### config.mk
export PLATFORM = asap7
export DESIGN_NAME = mux8_rr_sequencer
export DESIGN_NICKNAME = d
export VERILOG_FILES = /design/src/rtl/mux8_pkg.sv /design/src/rtl/rr_pick8.sv /design/src/rtl/mux8_rr_sequencer.sv
export SDC_FILE = /design/constraint.sdc
export NUM_CORES = 1
export LEC_CHECK = 0
export BUFFER_PORTS_ARGS = -buffer_cell BUFx2_ASAP7_75t_R
export CORE_UTILIZATION = 40
export CORNER = TC
export DETAILED_ROUTE_END_ITERATION = 10
export PLACE_DENSITY = 0.64
export RECOVER_POWER = 50
export SLEW_MARGIN = 5
export SYNTH_ARGS = -nofsm -noshare
export SYNTH_HDL_FRONTEND = slang
export SYNTH_HIERARCHICAL = 1
export SYNTH_MINIMUM_KEEP_SIZE = 0
export SYNTH_SLANG_ARGS = --single-unit
### constraint.sdc
# times in ps, capacitances in fF
create_clock -name clk -period 710 [get_ports clk]
set_input_delay 71 -clock clk [delete_from_list [all_inputs] [get_ports clk]]
set_output_delay 71 -clock clk [all_outputs]
set_load 0.5 [all_outputs]
### src/rtl/mux8_pkg.sv
// Shared constants and FSM state encoding for the 8-channel round-robin mux sequencer.
package mux8_pkg;

  localparam int N_CH  = 8;
  localparam int SEL_W = 3;

  typedef enum logic [1:0] {
    IDLE    = 2'd0,
    CAPTURE = 2'd1,
    HOLD    = 2'd2
  } state_t;

endpackage

### src/rtl/rr_pick8.sv
// Combinational round-robin picker: first asserted request scanning upward from last+1, wrapping 7->0.
module rr_pick8
  import mux8_pkg::*;
(
  input  logic [N_CH-1:0]  req,
  input  logic [SEL_W-1:0] last,
  output logic [SEL_W-1:0] winner,
  output logic             any
);

  logic             found;
  logic [SEL_W-1:0] idx;

  always_comb begin
    winner = last;
    any    = |req;
    found  = 1'b0;
    idx    = '0;
    // Offset 8 wraps back onto last itself, so the previous grant is checked last.
    for (int i = 1; i <= N_CH; i++) begin
      idx = last + SEL_W'(i);
      if (!found && req[idx]) begin
        winner = idx;
        found  = 1'b1;
      end
    end
  end

endmodule

### src/rtl/mux8_rr_sequencer.sv
// Round-robin sequencer driving an external 8:1 mux select and capturing its output for a ready/valid sink.
// Optional build macro MUX8_RR_FAST_PATH_EN: re-arbitrate straight from HOLD on transfer (2 cycles/word).
module mux8_rr_sequencer
  import mux8_pkg::*;
#(
  parameter int BITS = 8
) (
  input  logic             clk,
  input  logic             rst,
  input  logic [N_CH-1:0]  req,
  output logic [SEL_W-1:0] select,
  input  logic [BITS-1:0]  mux_in,
  output logic [N_CH-1:0]  ack,
  output logic [BITS-1:0]  out_data,
  output logic             out_valid,
  input  logic             out_ready
);

  state_t           state, state_nx;
  logic [SEL_W-1:0] last, last_nx;
  logic [SEL_W-1:0] select_nx;
  logic [BITS-1:0]  data_nx;
  logic             valid_nx;
  logic [N_CH-1:0]  ack_nx;
  logic [SEL_W-1:0] winner;
  logic             any;

  rr_pick8 u_pick (
    .req    (req),
    .last   (last),
    .winner (winner),
    .any    (any)
  );

  always_ff @(posedge clk or negedge rst) begin
    if (!rst) begin
      state     <= IDLE;
      last      <= SEL_W'(N_CH - 1);
      select    <= '0;
      out_data  <= '0;
      out_valid <= 1'b0;
      ack       <= '0;
    end else begin
      state     <= state_nx;
      last      <= last_nx;
      select    <= select_nx;
      out_data  <= data_nx;
      out_valid <= valid_nx;
      ack       <= ack_nx;
    end
  end

  always_comb begin
    state_nx  = state;
    last_nx   = last;
    select_nx = select;
    data_nx   = out_data;
    valid_nx  = out_valid;
    ack_nx    = '0;
    case (state)
      IDLE: begin
        if (any) begin
          select_nx = winner;
          state_nx  = CAPTURE;
        end
      end
      CAPTURE: begin
        // Sources hold data until acked, so capture does not re-check req here.
        data_nx        = mux_in;
        valid_nx       = 1'b1;
        ack_nx[select] = 1'b1;
        last_nx        = select;
        state_nx       = HOLD;
      end
      HOLD: begin
        if (out_valid && out_ready) begin
          valid_nx = 1'b0;
          state_nx = IDLE;
`ifdef MUX8_RR_FAST_PATH_EN
          if (any) begin
            select_nx = winner;
            state_nx  = CAPTURE;
          end
`endif
        end
      end
      default: state_nx = IDLE;
    endcase
  end

endmodule

Yosys cells after proc, flatten, opt, wreduce, memory -nomap -nowiden

Cells that the tools add are included.

$add $sub $neg: 7
Multiply operators: 0
Divide/modulo/power cells: 0
Order comparisons: 10
Equality and inequality tests: 4
Shift-type cells: 0
Mux-type cells: 39
Bitwise gates (word level): 0
Reduce and logical (&&, ||, !) cells: 22

Operators with widths:

| operator                                                                            | count |
|---|---|
| 3-bit by 4-bit < comparator with 1-bit output, second input constant                | 9 |
| 1-bit binary-select mux with 3-bit select                                           | 8 |
| 3-bit two-way mux                                                                   | 8 |
| 1-bit two-way mux                                                                   | 17 |
| 3-bit adder, second input constant                                                  | 4 |
| 1-bit logical AND                                                                   | 9 |
| 8-bit two-way mux                                                                   | 1 |
| 8-bit OR reduction                                                                  | 1 |
| 1-bit logical NOT                                                                   | 7 |
| 3-bit by 2-bit adder with 3-bit output, second input constant                       | 2 |
| 2-bit one-hot mux with 3 select lines                                               | 1 |
| 2-bit AND reduction                                                                 | 3 |
| 2-bit two-way mux                                                                   | 2 |
| 2-bit != test, second input constant                                                | 2 |
| 3-bit by 1-bit adder with 3-bit output, second input constant                       | 1 |
| 1-bit demux with 3-bit select                                                       | 1 |
| 3-bit by 1-bit greater-or-equal comparator with 1-bit output, second input constant | 1 |
| 2-bit by 1-bit equality test with 1-bit output, second input constant               | 1 |
| 2-bit equality test, second input constant                                          | 1 |
| 2-bit logical NOT                                                                   | 1 |
| 1-bit one-hot mux with 2 select lines                                               | 1 |
| 2-bit nonzero test                                                                  | 1 |

Register bits: 25
Bits in latches: 0
RAM bits: 0
Bits in read-only memories: 0
Bits of input ports: 19
Memories kept: 0

Logic depth before layout (Yosys ltp)

Gate-level depths: netlist (run 1).

Depth after elaboration: 25
Gate-level depth with buffers: 13

By module

Netlist (run 1), hierarchy kept.

Modules (own cells, without submodules):

| module            | times used | cells each | area an instance (um^2) |
|---|---|---|---|
| mux8_rr_sequencer | 1          | 104        | 15.659 |
| rr_pick8          | 1          | 114        | 11.985 |

Least setup slack after synthesis (run 1)

No wires, ideal clock.

Path kind: register to register
Start point: reg last[0]
End point: reg select[1]
Library setup time: 8.4 ps
Data arrival time: 369.7 ps
Data required time: 701.6 ps
Setup slack: 331.9 ps
Stages on the path, launching flop included: 14
Period minus slack after synthesis: 378.1 ps
Path through: DFFASRHQNx1 > INVx1 > BUFx12f > AND2x4 > AO21x2 > AOI22x1 > AND4x1 > AND4x2 > NAND2x1 > OA211x2 > OR3x1 > INVx1 > NAND2x1 > OA21x2

Longest elaborated chain between the ends: 25

Ends and longest elaborated chain:

| element                                   | line                    | text |
|---|---|---|
| start: declaration                        | mux8_rr_sequencer.sv:20 | `logic [SEL_W-1:0] last, last_nx;` |
| start signal: assignment                  | mux8_rr_sequencer.sv:38 | `last <= SEL_W'(N_CH - 1);` |
| start signal: assignment                  | mux8_rr_sequencer.sv:45 | `last <= last_nx;` |
| 3-bit by 1-bit adder with 3-bit output    | rr_pick8.sv:21          | `idx = last + SEL_W'(i);` |
| 1-bit binary-select mux with 3-bit select | rr_pick8.sv:22          | `if (!found && req[idx]) begin` |
| 1-bit two-way mux (implied by the code)   | rr_pick8.sv:22          |  |
| 1-bit two-way mux                         | rr_pick8.sv:22          |  |
| 1-bit logical NOT                         | rr_pick8.sv:22          |  |
| 1-bit logical AND                         | rr_pick8.sv:22          |  |
| 1-bit two-way mux                         | rr_pick8.sv:22          |  |
| 1-bit logical NOT                         | rr_pick8.sv:22          |  |
| [10 not listed]                           | n/a                     |  |
| 1-bit two-way mux                         | rr_pick8.sv:22          |  |
| 1-bit logical NOT                         | rr_pick8.sv:22          |  |
| 1-bit logical AND                         | rr_pick8.sv:22          |  |
| 1-bit two-way mux                         | rr_pick8.sv:22          |  |
| 1-bit logical NOT                         | rr_pick8.sv:22          |  |
| 1-bit logical AND                         | rr_pick8.sv:22          |  |
| 3-bit two-way mux *                       | rr_pick8.sv:22          |  |
| net winner[1]                             | mux8_rr_sequencer.sv:25 | `logic [SEL_W-1:0] winner;` |
| end signal: assignment                    | mux8_rr_sequencer.sv:46 | `select <= select_nx;` |
| end: declaration                          | mux8_rr_sequencer.sv:11 | `output logic [SEL_W-1:0] select,` |

Mark *: on every way through the listed nets, which the timed path passes. The rest lies on a longest branch. The select of a mux whose other input is x is not followed.
A chain may end at the register's enable or synchronous reset.

Worst setup path after layout (run 1)

Ends and elaborated chain as after synthesis.

==> results of run 1 <==
[sequential cells by signal, summed over array words and instances (netlist names)]
signal / cells
out_data: 8
select: 3
state: 2
ack: 8
out_valid: 1
last: 3
[kinds of logic after synthesis]
group | Yosys count | synth area share
and+or+nand+nor | 71 | 0.250
xor gates and xnor gates | 6 | 0.0353
buffers and inverters | 54 | 0.118
other | 1 | 0.00158
AOI/OAI and AO/OA | 61 | 0.253
DFF | 25 | 0.343
[cell usage in the layout, fill, tap and decap left out, drive strengths merged, types with 3 or more instances in the layout]
cell,synthesis,layout
NOR2,6,6
OAI21,3,3
OR3,11,11
INV,42,42
AND5,4,4
OA21,7,7
AND4,7,7
DFFASRHQN,25,25
BUF,12,42
AOI22,4,4
NAND2,14,14
OA211,17,17
AO21,20,20
AND2,11,11
TIEHI,1,25
XNOR2,6,6
AND3,10,10
[cell type report]
type                    instances  area, sq um  share of cell area
multi-input cells             138         14.9               0.462
flip-flops and latches         25         9.48               0.295
repair buffers                 38         2.77              0.0861
inverters                      42         1.92              0.0598
well taps                      60         1.75              0.0544
tie cells                      25         1.09              0.0340
clock buffers                   4        0.292             0.00906
[power groups by stage]
stage / Sequential [mW] / Clock (mW) / Combinational (mW)
finish: 0.0787 / 0.0173 / 0.283
global route: 0.0799 / 0.0188 / 0.297
CTS: 0.0786 / 0.0177 / 0.283
global placement: 0.0795 / 0 / 0.283
floorplan: 0.0706 / 0 / 0.270
detailed placement: 0.0797 / 0 / 0.283
[final timing paths]
| kind | startpoint | endpoint | cells past startpoint |
|---|---|---|---|
| setup / recovery | last[0]$_DFFE_PN1P_ | select[1]$_DFFE_PN0P_ | 12 |
| hold / removal | rst | ack[3]$_DFF_PN0_ | 1 |
| max in group asynchronous | rst | last[0]$_DFFE_PN1P_ | 1 |
| min in group clk | mux_in[0] | out_data[0]$_DFFE_PN0P_ | 2 |
| hold reg to reg | out_valid$_DFFE_PN0P_ | out_valid$_DFFE_PN0P_ | 1 |
| setup reg to reg | last[0]$_DFFE_PN1P_ | select[1]$_DFFE_PN0P_ | 12 |
[layer usage]
metal  share of wire  GRT usage
M2              0.39      0.131
M3              0.48      0.114
M4             0.087     0.0206
M5             0.039     0.0164
M6                 0          0
M7                 0          0
==> metrics list, run 1 <==
- Worst Setup Path Type: reg2reg
- The setup check on the worst reg-to-reg path leaves a slack of 210 ps.
* Worst clock skew: 4.87 ps
- Synthesis instantiated 40 different standard cells from the library.
- Measured against its own limit, the worst slew margin works out to 0.206.
* Critical path launch point type: flop
- CTS tree: built
- Relative to the synthesized area, the layout overhead comes to 16.4%.
- Total setup violations reported at the end of the flow: 0
* Vertical extent of the die: 10.3 um
- The clock reaches the later pin of the worst-skew pair after 49 ps.
- Setup repair after global routing left no endpoint under its margin.
- Data arrival time of the critical path: 547 ps
* Worst setup slack before clock tree synthesis: 217 ps
- Maximum clock path buffer count: 2
- DP Area: 31.9 sq um
* Count of buffers inserted at the top-level ports: 38
- Summed over all layers, the global routing overflow is 0.
- Most frequent cells after synthesis: INVx1_ASAP7_75t_R (38), DFFASRHQNx1_ASAP7_75t_R (25), AO21x1_ASAP7_75t_R (17), OA211x2_ASAP7_75t_R (17), NAND2x1_ASAP7_75t_R (13)
- Post-CTS timing repair inserted 0 buffers for setup.
- M3 wire length: 244 um
- Across the VDD grid, the largest voltage drop is 0.00257 V.
* Initial detailed-routing violation count: 48
- Top-level I/O count: 39
- Total power for the finished layout comes to 0.379 mW.
- PnR worst setup slack: 210 ps
- In the routed layout, each cell is associated on average with a via count of 6.28.
- Max Transition Viols Final: 0
* Initial standard-cell utilization of the core: 0.413
* Most area-hungry cell type in the Yosys netlist: DFFASRHQNx1_ASAP7_75t_R
- INVx1_ASAP7_75t_R is the most common cell in the netlist.
* Routed length per placed instance: 1.53 um
- Hold is met by 30.3 ps.
* WL M4: 44 um
- CTS built an H-tree with a depth of 1.
- Largest delay contributor family on the critical path: simple AND/OR/NAND/NOR gates
- After routing the design area is 32.2 sq um.
- In this run the remaining antenna-violating nets after routing total 0.
* Shortest clock period the worst path allows after layout: 500 ps
- Maximum achievable frequency: 2000 MHz
- CP endpoint kind: flop
- Routability-driven placement finished with a final weighted congestion of 0.521.
- The wire-length estimate of the detail-placed layout is 392 um.
- Number of instances resized during post-cts repair: 0
* Via count: 2084
- The final count of hold timing violations was 0.
- The share of total power dissipated in combinational logic is 0.747.
* Core Footprint: 66.9 sq um
* Clock share of power: 0.046
- Total placed cells including tap cells: 328
* Fraction of power spent switching nets: 0.441
- For this design the total switching power over the nets is 0.167 mW.
- Register bit total from synthesis: 25
- The critical path contains buffers and inverters numbering 2 combined.
- Slowest stage cell on the critical path: INVx1_ASAP7_75t_R
* Root cell of the clock tree: BUFx2_ASAP7_75t_R
- Most used flip-flop cell after synthesis: DFFASRHQNx1_ASAP7_75t_R
- In this run the cell area of the synthesized design comes to 27.6 sq um.
- CP Data Required Time: 758 ps
- Pin slew with the least headroom to its limit: 254 ps
- Largest cells by area after synthesis: DFFASRHQNx1_ASAP7_75t_R (34%), OA211x2_ASAP7_75t_R (7.2%), INVx1_ASAP7_75t_R (6.0%)
- Wire length of the first global-routing pass: 824 um
* First-pass iteration count of the detailed router: 3
- Final period utilization: 0.704
- Buffers inserted during clock tree synthesis total 3.
- In the global route stage, overall resource usage came out at 0.0579.
- The flow ran to the end, and the final reports show no timing, DRC or antenna violations.
- Critical path peak fanout: 31
* Sequential element share of the synthesized area: 0.343
- The routed design has 508 um of wire.
- Leakage power: 20.4 nW
- Clock Sink Count: 25
* Cells along the critical path: INVx1, NAND2x1, XNOR2x2, OR3x1, AND4x1, AND4x2, NAND2x1, OA211x2, OR3x1, INVx1, NAND2x1, OA21x2
* Die outline width: 10.3 um
- In this design, the stage delay of the slowest critical-path cell is 113 ps.
- Post-synth ARST share: 1.00
- The share of synthesized area in the top cell type comes to 0.343.
- DRC violations left: 0
* Avg Cell Area, Syn: 0.127 sq um
- In this run, post-CTS hold repair placed 0 buffers.
- Wire length on M2: 199 um
* Final net count: 292
- Fraction of final layout cells sized beyond drive strength 1: 0.357
- Classification of the worst-slack hold path: in2async
* Setup tns final: 0 ps
- Number of rows created at floorplan: 30
* Share of total power in sequential cells: 0.208
- The number of global-route vias before repair was 1894.
- Once layout is complete, the utilization of the core stands at 0.481.
- Max-capacitance violation count: 0
- Area of the die: 106 sq um
- Ant diodes: 0
- The internal power of the cells totals 0.212 mW.
* CP dominant cell by count: NAND2x1_ASAP7_75t_R
- Largest net degree at the start of global routing: 32
- Cell count after synthesis: 218
* PD cells: 11800 nW/um^2
- Once layout is complete, the cells apart from fillers number 332.
- During synthesis, Yosys emitted a total of 33 warnings.
- After clock tree synthesis, the clock-pin slew on the worst setup and hold paths is 39 ps.
- # fillers: 367
No activity file was read; power rests on OpenSTA's default activity.
==> run 2, diff against run 1 <==
==> constraint.sdc (replaced) <==
# times in ps, capacitances in fF
create_clock -name clk -period 490 [get_ports clk]
set_input_delay 49 -clock clk [delete_from_list [all_inputs] [get_ports clk]]
set_output_delay 49 -clock clk [all_outputs]
set_load 0.5 [all_outputs]
==> metrics list, run 2 (synthesis gave the netlist of run 1 again) <==
* Outcome: finished, final reports clean
* Post-DP HPWL: 410 um (+4.5%)
* Final non-filler cell area: 32.4 sq um (+0.72%)
- The post-detailed-route count of antenna-violating nets was 0 (unchanged).
- The worst register-to-register path begins at last[0]$_DFFE_PN1P_.
- Ant diodes: 0 (unchanged)
- The final layout net count was 294 (+0.68%).
* Worst-case vdd ir drop: 0.00335 V (+31%)
* Routed length per placed instance: 1.60 um (+4.5%)
- The horizontal die dimension is 10.3 um (unchanged).
* Total setup violations reported at the end of the flow: 0 (unchanged)
- The worst setup path is captured at a flop.
- Grt total ovfl: 0 (unchanged)
- Critical path peak fanout: 28 (-9.7%)
* Number of rows created at floorplan: 30 (unchanged)
- Max Transition Viols Final: 0 (unchanged)
- Hold Violations, Final: 0 (unchanged)
* Unrepaired setup endpoints after global routing: false
- Largest net degree at the start of global routing: 29 (-9.4%)
- Total design power: 0.555 mW (+47%)
- Count of buffers inserted at the top-level ports: 38 (unchanged)
- Top-level I/O count: 39 (unchanged)
- The post-route clock period utilization came to 0.871 (+0.167).
* # fillers: 360 (-1.9%)
- Critical path launch point type: flop
- Commonest cells after routing, fill and taps aside: BUFx2_ASAP7_75t_R (42), INVx1_ASAP7_75t_R (38), DFFASRHQNx1_ASAP7_75t_R (25), TIEHIx1_ASAP7_75t_R (25)
* Shortest clock period the worst path allows after layout: 427 ps (-72.8 ps)
- Capture instance of the worst register-to-register path: select[1]$_DFFE_PN0P_
- Walking the worst path, the cells encountered are INVx1, BUFx6f, INVx2, AO21x1, AOI22x1, AND4x1, AND4x2, NAND2x1, OA211x2, OR3x1, INVx1, NAND2x1, OA21x2.
- Multi-input logic area: 14.9 sq um (unchanged)
- CTS HTree Levels: 1 (unchanged)
- The share of layout cells above drive strength 1 came to 0.361 (+0.00470).
- CP Data Required Time: 539 ps (-219 ps)
- The placement-stage cell area was 32.1 sq um (+0.73%).
- TritonCTS built the clock tree.
- The min-delay analysis places its worst path in the category in2async.
* Leakage power: 20.8 nW (+1.6%)
- The setup TNS came to 0 ps (unchanged).
- Wire length of the first global-routing pass: 901 um (+9.3%)
* Global placement routability congestion: 0.524 (+0.65%)
* Area of the die: 106 sq um (unchanged)
- Clock Latency Late Sink: 50 ps (about the same)
* Initial standard-cell utilization of the core: 0.413 (unchanged)
* Post-CTS setup repair buffer count: 0 (unchanged)
- Slowest stage cell on the critical path: DFFASRHQNx1_ASAP7_75t_R
* Maximum clock path buffer count: 2 (unchanged)
- Storage element area: 9.48 sq um (unchanged)
- The delay of the slowest cell on the worst path came to 63 ps (-50 ps).
* Hold buffer count at cts: 0 (unchanged)
* Root cell of the clock tree: BUFx2_ASAP7_75t_R
* DRC violations left: 0 (unchanged)
- Global routing usage summed across all routing layers: 0.0626 (+0.00467)
- The final routed wirelength across all metal layers came to 534 um (+5.1%).
- Initial detailed-routing violation count: 60 (+25%)
- Data arrival time of the critical path: 476 ps (-72 ps)
* PD cells: 17100 nW/um^2 (+46%)
- Pin slew with the least headroom to its limit: 158 ps (-95.7 ps)
- The internal reg-to-reg setup slack is 63 ps (-147 ps).
- Clock Sink Count: 25 (unchanged)
* CP startpoint: last[0]$_DFFE_PN1P_
* Layout area overhead: 17.2%
- Maximum achievable frequency: 2340 MHz (+17%)
- Capture point of the worst path: select[1]$_DFFE_PN0P_
- The setup path with the least slack is of type reg2reg.
- The die span in y came to 10.3 um (unchanged).
- Via count: 2182 (+4.7%)
- Clock buffer count from CTS: 3 (unchanged)
* Relative max-transition margin: 0.505 (+0.299)
* Clock transition at the registers of the reported paths: 41 ps (+2 ps)
- First-pass iteration count of the detailed router: 2 (-1)
- Largest registers ranked by flip-flop count: ack (8), out_data (8)
* Core Footprint: 66.9 sq um (unchanged)
- The worst clock skew on the final layout was 4.15 ps (-0.725 ps).
* Max-capacitance violation count: 0 (unchanged)
- Most common library cell in the layout ignoring fill and taps: BUFx2_ASAP7_75t_R
- The cell depth of the worst flop-to-flop path was 13 (+1).
- Number of instances resized during post-cts repair: 0 (unchanged)
- Vias in the first global route: 1987 (+4.9%)
- Vias per cell: 6.53 (+4.1%)
-- run 2: cell types whose count changed in the layout (fill, tap and decap cells not counted), sizes merged --
cell,delta
BUF,+2
-- run 2: worst min-delay path by stage --
stage          depth (start not counted)               endpoint
4_1_cts                                1       ack[5]$_DFF_PN0_
3_3_place_gp                           1  out_valid$_DFFE_PN0P_
2_1_floorplan                          0    last[0]$_DFFE_PN1P_
3_5_place_dp                           1  out_valid$_DFFE_PN0P_
6_report                               1       ack[3]$_DFF_PN0_
5_1_grt                                1       ack[3]$_DFF_PN0_
-- run 2: where the power goes --
group | switching (mW) | internal, mW | leakage [nW]
sequential | 0.0243 | 0.0890 | 4.15
clock | 0.0178 | 0.00837 | 0.273
combinational | 0.205 | 0.211 | 16.3
-- run 2: through the flow --
stage | std cells | utilization | hold slack (ps) | setup slack, ps
after CTS | 334 | 0.484 | 9.12 | 67.2
after global routing | 334 | 0.484 | 7.37 | 51.7
final | 334 | 0.484 | 4.73 | 63.2
after floorplan | 242 | - | 22.3 | 112
after global placement | 330 | 0.480 | 63.7 | 75.1
after detailed placement | 330 | 0.480 | 64.1 | 71.5
-- run 2: area by class of cell --
type / count / share of cell area
Tie cell: 25 / 0.0337
Clock buffer: 4 / 0.00900
Multi-Input combinational cell: 138 / 0.459
Timing Repair Buffer: 40 / 0.0927
Inverter: 42 / 0.0594
Tap cell: 60 / 0.0540
Sequential cell: 25 / 0.292
-- run 2: layer usage --
metal / GRT usage / wire (um)
M3: 0.120 / 252
M2: 0.146 / 209
M7: 0 / 0
M5: 0.0175 / 19
M4: 0.0206 / 52
M6: 0 / 0
-- run 2: critical path, delay by kind of cell, from the launching register on --
family / cells / cell delay (ps)
flops: 1 / 63
compound gates: 4 / 113
simple gates: 5 / 149
buf+inv: 4 / 95
==> run 3, diff against run 2 <==
--- a/config.mk
+++ b/config.mk
@@ -6,6 +6,7 @@
 export NUM_CORES = 1
 export LEC_CHECK = 0
 export BUFFER_PORTS_ARGS = -buffer_cell BUFx2_ASAP7_75t_R
+export CORE_MARGIN = 2
 export CORE_UTILIZATION = 40
 export CORNER = TC
 export DETAILED_ROUTE_END_ITERATION = 10
==> metrics list, run 3 (synthesis gave the netlist of run 1 again) <==
* Unrepaired setup endpoints after global routing: false
* # fillers: 387 (+7.5%)
* Outcome: finished, final reports clean
- Ant diodes: 0 (unchanged)
- The final count of hold timing violations came to 0 (unchanged).
- The synthesis-to-finish area growth is 17.2% (unchanged).
- Critical path peak fanout: 26 (-7.1%)
* Post-CTS setup repair buffer count: 0 (unchanged)
* First-pass iteration count of the detailed router: 4 (+2)
- Commonest cells after routing, fill and taps aside: BUFx2_ASAP7_75t_R (42), INVx1_ASAP7_75t_R (38), DFFASRHQNx1_ASAP7_75t_R (25), TIEHIx1_ASAP7_75t_R (25)
* CP dominant cell by count: NAND2x1_ASAP7_75t_R
* Shortest clock period the worst path allows after layout: 431 ps (+4.31 ps)
- The core outline area is 66.5 sq um (-0.65%).
- Top-level I/O count: 39 (unchanged)
* Wire length of the first global-routing pass: 912 um (+1.2%)
* Filler-free cell count of the finished design: 334 (unchanged)
- Initial detailed-routing violation count: 37 (-38%)
* Total placed cells including tap cells: 330 (unchanged)
* Clock buffer count from CTS: 3 (unchanged)
- The slowest stage of the critical path is the DFFASRHQNx1_ASAP7_75t_R cell.
- The number of hold-repair buffers added at the cts stage is 0 (unchanged).
- Fraction of final layout cells sized beyond drive strength 1: 0.361 (unchanged)
* Global routing usage summed across all routing layers: 0.0447 (-0.0178)
- The final layout net count is 294 (unchanged).
- The proportion of power drawn by flip-flops and latches was 0.205 (about the same).
- The critical path goes through INVx1, BUFx6f, NAND2x1, OA211x2, OR3x1, AND4x1, AND4x2, NAND2x1, OA211x2, OR3x1, INVx1, NAND2x1, OA21x2.
- Vertical extent of the die: 12.3 um (+19%)
- Clock Sink Count: 25 (unchanged)
- The row count was 30 (unchanged).
- The max-capacitance violation count came to 0 (unchanged).
- The final weighted congestion in routability-driven placement came to 0.520 (-0.71%).
* Total wirelength of the detailed-routed design: 543 um (+1.7%)
- The total congestion overflow after global routing was 0 (unchanged).
- Routed length per placed instance: 1.63 um (+1.7%)
* Pin slew with the least headroom to its limit: 155 ps (-3.72 ps)
- The critical path buffer and inverter count is 3 (-1).
- The normalized max-slew margin was 0.516 (+0.0116).
* Max stage delay on crit path: 61 ps (-2 ps)
* Final period utilization: 0.880 (+0.00880)
- The combinational cell fraction of total power is 0.749 (about the same).
- On the critical path the largest part of the delay comes from simple AND/OR/NAND/NOR gates.
- Number of instances resized during post-cts repair: 0 (unchanged)
- PD cells: 17000 nW/um^2 (-0.55%)
* Largest registers ranked by flip-flop count: ack (8), out_data (8)
- The count of buffers inserted at the top-level ports came to 38 (unchanged).
- The number of global-route vias before repair is 1878 (-5.5%).
* Critical path launch point type: flop
- The switching part of the total power is 0.442 (-0.00310).
- The post-detailed-route count of antenna-violating nets is 0 (unchanged).
- Sw Pwr: 0.244 mW (-1.2%)
- DP Area: 32.1 sq um (unchanged)
* CTS tree: built
* Final non-filler cell area: 32.4 sq um (unchanged)
- Leaving out fill and tap cells, the most frequent cell in the layout is BUFx2_ASAP7_75t_R.
- Root cell of the clock tree: BUFx2_ASAP7_75t_R
- Area of the die: 152 sq um (+43%)
* Total setup violations reported at the end of the flow: 0 (unchanged)
- Internal: 0.308 mW (about the same)
* Clock share of power: 0.046 (about the same)
- Clock transition at the registers of the reported paths: 40 ps (about the same)
- Data arrival time of the critical path: 479 ps (+3 ps)
- Max Transition Viols Final: 0 (unchanged)
- DRC violations left: 0 (unchanged)
* Via count: 2095 (-4.0%)
* Worst-case vdd ir drop: 0.00394 V (+18%)
- The clock latency on the worst-skew pair came to 49 ps (about the same).
- The buffer levels on the longest clock path was 2 (unchanged).
* Leakage power: 20.8 nW (unchanged)
- The effective utilization at floorplan is 0.416 (+0.00272).
* Worst clock skew: 4.87 ps (+0.719 ps)
* Largest net degree at the start of global routing: 27 (-6.9%)
- CP endpoint kind: flop
* Classification of the worst-slack hold path: in2async
- The vias per cell came to 6.27 (-4.0%).
- The number of H-tree levels is 1 (unchanged).
- Worst Setup Path Type: reg2reg
- Die outline width: 12.3 um (+19%)
* Post-DP HPWL: 432 um (+5.5%)
* Setup tns final: 0 ps (unchanged)
- Maximum achievable frequency: 2320 MHz (-1.0%)
- CP Data Required Time: 538 ps (about the same)
run 3: cell counts in the layout (fill, tap and decap cells not counted):
Identical to the previous run, type by type.
run 3: path summary, 6_finish.rpt:
| check | endpoint | start | slack [ps] | depth (start not counted) |
|---|---|---|---|---|
| max in group asynchronous | last[0]$_DFFE_PN1P_ | rst | 422 | 1 |
| worst max register to register | select[1]$_DFFE_PN0P_ | last[0]$_DFFE_PN1P_ | 59 | 13 |
| min in group clk | out_data[0]$_DFFE_PN0P_ | mux_in[0] | 14 | 2 |
| worst min register to register | out_valid$_DFFE_PN0P_ | out_valid$_DFFE_PN0P_ | 63 | 1 |
| worst min-delay path | ack[5]$_DFF_PN0_ | rst | 9 | 1 |
| worst max-delay path | select[1]$_DFFE_PN0P_ | last[0]$_DFFE_PN1P_ | 59 | 13 |
run 3: power groups by stage:
stage	logic, mW	registers, mW	clock network [mW]
after CTS	0.415	0.113	0.0256
after floorplan	0.391	0.102	0
after global routing	0.436	0.115	0.0270
after detailed placement	0.414	0.115	0
after global placement	0.415	0.115	0
final	0.414	0.113	0.0254
run 3: per-stage QoR:
stage	utilization	hold slack (ps)	setup slack, ps	total power [mW]
after CTS	0.488	9.86	62.1	0.553
after detailed placement	0.483	64.2	67.0	0.529
after global placement	0.483	63.6	71.0	0.530
after global routing	0.488	9.54	42.9	0.578
final	0.488	9.06	58.9	0.552
after floorplan	-	22.3	112	0.493
run 3: cell type report:
cell class,count,area (sq um),share of cell area
multi-input cells,138,14.9,0.459
flip-flops and latches,25,9.48,0.292
repair buffers,40,3.00,0.0927
inverters,42,1.92,0.0594
well taps,60,1.75,0.0540
tie cells,25,1.09,0.0337
clock buffers,4,0.292,0.00900
run 3: layer usage:
layer / GRT usage / routed length [um] / vias up
M1: - / - / 834
M2: 0.106 / 216 / 1111
M3: 0.0831 / 244 / 125
M4: 0.0179 / 55 / 25
M5: 0.0119 / 27 / 0
M6: 0 / 0 / 0
M7: 0 / 0 / -
